[src/rtl/cpu_ctrl_pkg.sv]
// Shared control encodings: FSM states, opcodes and datapath select codes
// used by the control unit, the ALU control and the datapath.
package cpu_ctrl_pkg;

  typedef enum logic [3:0] {
    S_FETCH    = 4'd0,
    S_DECODE   = 4'd1,
    S_MEM_ADDR = 4'd2,
    S_MEM_RD   = 4'd3,
    S_MEM_WB   = 4'd4,
    S_MEM_WR   = 4'd5,
    S_EXEC     = 4'd6,
    S_R_WB     = 4'd7,
    S_BRANCH   = 4'd8,
    S_JUMP     = 4'd9,
    S_ADDI_EX  = 4'd10,
    S_ADDI_WB  = 4'd11,
    S_TRAP     = 4'd12
  } state_t;

  localparam logic [5:0] OP_RTYPE = 6'h00;
  localparam logic [5:0] OP_LW    = 6'h23;
  localparam logic [5:0] OP_SW    = 6'h2B;
  localparam logic [5:0] OP_BEQ   = 6'h04;
  localparam logic [5:0] OP_J     = 6'h02;
  localparam logic [5:0] OP_ADDI  = 6'h08;

  localparam logic [1:0] ALU_ADD   = 2'b00;
  localparam logic [1:0] ALU_SUB   = 2'b01;
  localparam logic [1:0] ALU_FUNCT = 2'b10;

  localparam logic [1:0] SRCB_REG    = 2'b00;
  localparam logic [1:0] SRCB_FOUR   = 2'b01;
  localparam logic [1:0] SRCB_IMM    = 2'b10;
  localparam logic [1:0] SRCB_IMM_SH = 2'b11;

  localparam logic [1:0] PCSRC_ALU    = 2'b00;
  localparam logic [1:0] PCSRC_ALUOUT = 2'b01;
  localparam logic [1:0] PCSRC_JUMP   = 2'b10;

endpackage

[src/rtl/mc_control_unit.sv]
// Multi-cycle MIPS control FSM: Moore strobes per state, one state per cycle.
// FETCH/MEM_RD/MEM_WR hold (strobes stable) until mem_ready; TRAP absorbs until reset.
module mc_control_unit
  import cpu_ctrl_pkg::*;
#(
  parameter int CNT_W = 32
) (
  input  logic             clk,
  input  logic             reset,
  input  logic [5:0]       opcode,
  input  logic             mem_ready,
  output logic             pc_write,
  output logic             pc_write_cond,
  output logic             i_or_d,
  output logic             mem_read,
  output logic             mem_write,
  output logic             ir_write,
  output logic             mem_to_reg,
  output logic             reg_dst,
  output logic             reg_write,
  output logic             alu_src_a,
  output logic [1:0]       alu_src_b,
  output logic [1:0]       alu_op,
  output logic [1:0]       pc_source,
  output logic             branch,
  output logic             jump,
  output logic             illegal,
  output logic [CNT_W-1:0] retired,
  output logic [3:0]       state
);

  state_t             r_state;
  state_t             w_next;
  logic               r_illegal;
  logic [CNT_W-1:0]   r_retired;
  logic               w_retire;

  always_comb begin
    w_next = r_state;
    case (r_state)
      S_FETCH:    if (mem_ready) w_next = S_DECODE;
      S_DECODE: begin
        case (opcode)
          OP_LW, OP_SW: w_next = S_MEM_ADDR;
          OP_RTYPE:     w_next = S_EXEC;
          OP_BEQ:       w_next = S_BRANCH;
          OP_J:         w_next = S_JUMP;
          OP_ADDI:      w_next = S_ADDI_EX;
          default:      w_next = S_TRAP;
        endcase
      end
      S_MEM_ADDR: w_next = (opcode == OP_SW) ? S_MEM_WR : S_MEM_RD;
      S_MEM_RD:   if (mem_ready) w_next = S_MEM_WB;
      S_MEM_WR:   if (mem_ready) w_next = S_FETCH;
      S_EXEC:     w_next = S_R_WB;
      S_ADDI_EX:  w_next = S_ADDI_WB;
      S_MEM_WB, S_R_WB, S_BRANCH, S_JUMP, S_ADDI_WB: w_next = S_FETCH;
      S_TRAP:     w_next = S_TRAP;
      default:    w_next = S_FETCH;
    endcase
  end

  // An instruction retires when its last state hands control back to FETCH.
  assign w_retire = (w_next == S_FETCH) &&
                    (r_state inside {S_MEM_WB, S_MEM_WR, S_R_WB, S_BRANCH, S_JUMP, S_ADDI_WB});

  always_ff @(posedge clk) begin
    if (!reset) begin
      r_state   <= S_FETCH;
      r_illegal <= 1'b0;
      r_retired <= '0;
    end else begin
      r_state <= w_next;
      if (w_next == S_TRAP) r_illegal <= 1'b1;
      if (w_retire)         r_retired <= r_retired + CNT_W'(1);
    end
  end

  always_comb begin
    pc_write      = 1'b0;
    pc_write_cond = 1'b0;
    i_or_d        = 1'b0;
    mem_read      = 1'b0;
    mem_write     = 1'b0;
    ir_write      = 1'b0;
    mem_to_reg    = 1'b0;
    reg_dst       = 1'b0;
    reg_write     = 1'b0;
    alu_src_a     = 1'b0;
    alu_src_b     = SRCB_REG;
    alu_op        = ALU_ADD;
    pc_source     = PCSRC_ALU;
    branch        = 1'b0;
    jump          = 1'b0;
    case (r_state)
      S_FETCH: begin
        mem_read  = 1'b1;
        alu_src_b = SRCB_FOUR;
        ir_write  = mem_ready;
        pc_write  = mem_ready;
      end
      S_DECODE:  alu_src_b = SRCB_IMM_SH;
      S_MEM_ADDR, S_ADDI_EX: begin
        alu_src_a = 1'b1;
        alu_src_b = SRCB_IMM;
      end
      S_MEM_RD: begin
        mem_read = 1'b1;
        i_or_d   = 1'b1;
      end
      S_MEM_WB: begin
        reg_write  = 1'b1;
        mem_to_reg = 1'b1;
      end
      S_MEM_WR: begin
        mem_write = 1'b1;
        i_or_d    = 1'b1;
      end
      S_EXEC: begin
        alu_src_a = 1'b1;
        alu_op    = ALU_FUNCT;
      end
      S_R_WB: begin
        reg_write = 1'b1;
        reg_dst   = 1'b1;
      end
      S_BRANCH: begin
        alu_src_a     = 1'b1;
        alu_op        = ALU_SUB;
        pc_write_cond = 1'b1;
        pc_source     = PCSRC_ALUOUT;
        branch        = 1'b1;
      end
      S_JUMP: begin
        pc_write  = 1'b1;
        pc_source = PCSRC_JUMP;
        jump      = 1'b1;
      end
      S_ADDI_WB: reg_write = 1'b1;
      default: ;
    endcase
  end

  assign illegal = r_illegal;
  assign retired = r_retired;
  assign state   = r_state;

endmodule

[config.mk]
export PLATFORM = ihp-sg13g2
export DESIGN_NAME = mc_control_unit
export DESIGN_NICKNAME = d
export VERILOG_FILES = /design/src/rtl/cpu_ctrl_pkg.sv /design/src/rtl/mc_control_unit.sv
export SDC_FILE = /design/constraint.sdc
export NUM_CORES = 1
export LEC_CHECK = 0
export BUFFER_PORTS_ARGS = -buffer_cell sg13g2_buf_2
export CAP_MARGIN = 20
export CORE_ASPECT_RATIO = 0.9
export CORE_MARGIN = 20
export CORE_UTILIZATION = 40
export DETAILED_ROUTE_END_ITERATION = 6
export SYNTH_ARGS = -nofsm -noshare
export SYNTH_HDL_FRONTEND = slang
export SYNTH_SLANG_ARGS = --single-unit
[constraint.sdc]
create_clock -name clk -period 3.58 [get_ports clk]
set_input_delay 0.537 -clock clk [delete_from_list [all_inputs] [get_ports clk]]
set_output_delay 0.537 -clock clk [all_outputs]
set_load 0.005 [all_outputs]
# After elaboration in Yosys (flattened, before gate mapping)

Index checks and enable logic that the tools add are counted.

Equal/unequal tests: 18
Reductions and logical operators: 11
Multiplexer cells: 20
$add $sub $neg: 1

Operators by type and width:

| cell                                                                   | number |
|---|---|
| 32-bit by 1-bit adder with 32-bit output (second input constant)       | 1 |
| 4-bit one-hot mux with 8 select lines                                  | 1 |
| 4-bit equality test (second input constant)                            | 6 |
| 4-bit one-hot mux with 5 select lines                                  | 1 |
| 4-bit by 3-bit equality test with 1-bit output (second input constant) | 4 |
| 6-bit equality test (second input constant)                            | 2 |
| 4-bit 2-to-1 mux                                                       | 3 |
| 1-bit 2-to-1 mux                                                       | 10 |
| 4-bit by 2-bit equality test with 1-bit output (second input constant) | 2 |
| 4-bit zero test                                                        | 2 |
| 2-bit one-hot mux with 2 select lines                                  | 2 |
| 2-bit OR reduction                                                     | 4 |
| 6-bit by 2-bit equality test with 1-bit output (second input constant) | 1 |
| 6-bit by 3-bit equality test with 1-bit output (second input constant) | 1 |
| 6-bit by 4-bit equality test with 1-bit output (second input constant) | 1 |
| 6-bit zero test                                                        | 1 |
| 2-bit one-hot mux with 3 select lines                                  | 1 |
| 6-bit nonzero test                                                     | 1 |
| 4-bit by 1-bit equality test with 1-bit output (second input constant) | 1 |
| 4-bit OR reduction                                                     | 1 |
| 3-bit 2-to-1 mux                                                       | 1 |
| 3-bit OR reduction                                                     | 1 |
| 1-bit one-hot mux with 2 select lines                                  | 1 |
| 1-bit logical AND                                                      | 1 |

Input bits: 9
Bits in registers: 37
Word-level logic and storage cells: 53

# Logic depth before layout (Yosys ltp)

Depth in word-level cells: 6
Mapped depth: 8
Mapped depth without buffers: 5

# Least setup slack after synthesis

OpenSTA, ideal clock, no wires.

Path kind: input port to flip-flop
Start: input mem_ready
End: register r_retired[18] (netlist: retired[18])
Arrival time: 1.290 ns
Stages on the path: 6
Setup time: 0.118 ns
Required time: 3.462 ns
Slack: 2.172 ns
Path buffers: 1
Cells stage by stage: nor2b_1 > a21o_1 > buf_1 > nor3_1 > nand4_1 > mux2_1

Longest elaborated chain between the ends: 4
Elaborated cells on any way between the ends: 6
Classes of those cells: mux: 4; reduce/logical: 2

RTL lines:

| what                                       | RTL line                                                            | source |
|---|---|---|
| start, declared                            | mc_control_unit.sv:11                                               | `input logic mem_ready,` |
| 4-bit 2-to-1 mux, on equally long branches | mc_control_unit.sv:54, mc_control_unit.sv:41, mc_control_unit.sv:53 |  |
| 4-bit one-hot mux with 8 select lines (*)  | mc_control_unit.sv:40                                               | `case (r_state)` |
| 4-bit zero test (*)                        | mc_control_unit.sv:64                                               | `assign w_retire = (w_next == S_FETCH) &&` |
| 1-bit logical AND (*)                      | mc_control_unit.sv:64                                               |  |
| end signal, assigned                       | mc_control_unit.sv:75                                               | `if (w_retire) r_retired <= r_retired + CNT_W'(1);` |
| end, declared                              | mc_control_unit.sv:35                                               | `logic [CNT_W-1:0] r_retired;` |

Mark *: on every way between the ends. The rest lies on a longest branch, timed or not.
A chain may end at the register's enable or synchronous reset.

# Worst setup path after layout

Start: register r_retired[8] (netlist: retired[8])
End: register r_retired[28] (netlist: retired[28])

Longest elaborated chain between the ends: 1

RTL lines:

| what                                     | RTL line |
|---|---|
| 32-bit by 1-bit adder with 32-bit output | mc_control_unit.sv:75 |

No other way between the ends.

==> summary.txt <==
Synthesis-to-finish area growth: 21.4%
Unrepaired setup endpoints after global routing: no
GR Overflow Total: 0
Initial antenna violation count: 0
Synthesized area per cell: 14.7 µm²
Pwr/cell area: 156 nW/µm²
Die ar.: 20800 µm²
Num CTS Buffers: 9
Nets@finish: 412
TNS Setup: 0 ns
Static Leak: 332 nW
Ys flop type: dfrbpq_1
Die height: 139 µm
Io pins: 64
Final Hold Viols: 0
Reg area: 1810 µm²
DR WL/cell: 22.2 µm
Placement Cell Area: 5110 µm²
Worst-path fanout max: 8
Worst hold path class: reg -> reg
Max H-tree Level: 3
Fill cell count: 630
Final cycle utilization of the critical path: 49.6%
CTS tree: done
Total length of routed wires: 8950 µm
XOR/XNOR Fraction of Synth Area: 5.37%
Yosys top cell by area: dfrbpq_1
Pre-CTS WS: 1.72 ns
Rows: 25
DR iter-0 viols: 94
Sequential element share of the synthesized area: 41.9%
Main combinational cell family by area after synthesis: simple AND/OR/NAND/NOR gates
Starting density of the core: 41.8%
Most common cell after layout, fill and taps aside: buf_2
Pre-antenna DRT Iters: 4
#FFs+latches synth: 37
Slew HR: 87.9%
Crit path launch type: register
Share of the synthesized area in the top cell type: 41.9%
Synth warn: 1
CP endpoint kind: register
Placed wire-length estimate: 7180 µm
Clock sink count: 37
Total GRT Usage: 5.92%
Core region area: 10300 µm²
Critical path class: reg -> reg
Post-synthesis instance total: 294
Post-route ant nets: 0
Post-Syn Area: 4330 µm²
Hold_buf cts: 0
Multi-input logic area: 2260 µm²
Core Util, Final: 50.8%
Well Taps: 0
Largest net degree at the start of global routing: 9
R2R setup slack: 1.81 ns
Run status: finished, final reports clean
Layout cell share with drive strength beyond 1: 18.6%
Multiplexer area fraction after synthesis: 2.10%
Crit path arrival time: 1.87 ns
Tmin final: 1.77 ns
Count of input and output buffers: 63
Antenna Cells: 0
Postcts setup bufs: 0
Number of global-route vias before repair: 2305
Final Cell Area: 5250 µm²
Clk pin slew, worst setup/hold paths: 0.04 ns
Setup-failing EPs final: 0
Pins over their slew limit: 0
Max-fanout violation count: 0
Clk Latency, worst-skew pair: 0.22 ns
Critical path required time: 3.68 ns
GP Congestion: 0.506
Post-synthesis simple-gate area fraction: 34.6%
Via density: 5.61
Complex-gate fraction of the synthesized area: 10.3%
Yosys cell types: 29
Post-Layout Cell Count: 404
CTS root buf: buf_4
Setup ws final: 1.81 ns
Peak supply drop: 3290 µV
Synth area leaders: dfrbpq_1 (42%), nor2_1 (5.5%), o21ai_1 (4.8%)
Die Width: 150 µm
Worst Skew: 0.00436 ns
Remaining DRCs: 0
Cells after DPL: 392
Max Root-Sink Buffers: 2
PostCTS Resize Cnt: 0
DR vias: 2267
Max Fclk: 564 MHz
Max-cap violations: 0
First-pass GRT wire length: 14100 µm
Slew @ Worst Pin: 0.303 ns
Most frequent cells in the layout: buf_2 (63), dfrbpq_1 (37), tiehi (37)
[power by group]
group	total [W]	switching (W)	internal, W
registers	0.000568	0.00000388	0.000564
logic	0.0000636	0.0000375	0.0000260
clock network	0.000187	0.0000918	0.0000945
[routing by layer]
layer   GRT usage (%)  part of all wire [%]  up-vias  wire length [µm]
Metal1              -                     -     1237                 -
Metal2           14.6                    53      992              4730
Metal3           9.62                    45       38              4050
Metal4              0                   1.9        0               171
Metal5              0                     0        -                 0
[through the flow]
step,total power (W),hold WS [ns]
after global placement,0.000638,0.281
after floorplan,0.000613,0.270
after global routing,0.000849,0.309
after CTS,0.000826,0.296
after detailed placement,0.000638,0.284
final,0.000818,0.288
[kinds of logic after synthesis]
| family | Yosys count |
|---|---|
| AND/OR/NAND/NOR | 158 |
| AO/OA/AOI/OAI | 47 |
| flip-flops | 37 |
| buffers and inverters | 30 |
| XOR/XNOR | 16 |
| multiplexers | 5 |
| other | 1 |
[Yosys cell counts (7+ instances only)]
master    count
dfrbpq_1     37
nand4_1      14
nor3_1       10
o21ai_1      23
a21oi_1      20
nand3_1      13
nor2_1       33
xnor2_1      12
nand2_1      25
or3_1         7
inv_1        11
nor2b_1       8
nor4_1       12
buf_1        13
and2_1        8
[worst max-delay path: stages (launching register included)]
cell and delay, ns:
dfrbpq_1 0.24, nand4_1 0.20, nor4_1 0.29, nand3_1 0.31, buf_1 0.19, buf_1 0.16
or3_1 0.17, a21oi_1 0.07
[area by class of cell]
| class | count | share of cell area, % |
|---|---|---|
| clock inverters | 3 | 0.311 |
| flip-flops and latches | 37 | 34.5 |
| clock buffers | 9 | 2.49 |
| inverters | 11 | 1.14 |
| multi-input cells | 226 | 43.1 |
| tie cells | 37 | 5.11 |
| repair buffers | 81 | 13.4 |
[path summary, 6_finish.rpt]
| check | startpoint | to | cells past startpoint |
|---|---|---|---|
| worst max-delay path | retired[8] | retired[28] | 7 |
| worst max register to register | retired[8] | retired[28] | 7 |
| worst min register to register | illegal | illegal | 2 |
| worst min-delay path | illegal | illegal | 2 |
[state kept, by name, indices dropped and copies added, names as in the netlist]
name / flops
illegal: 1
state: 4
retired: 32
Note: power is estimated with default switching activity, not from simulation.
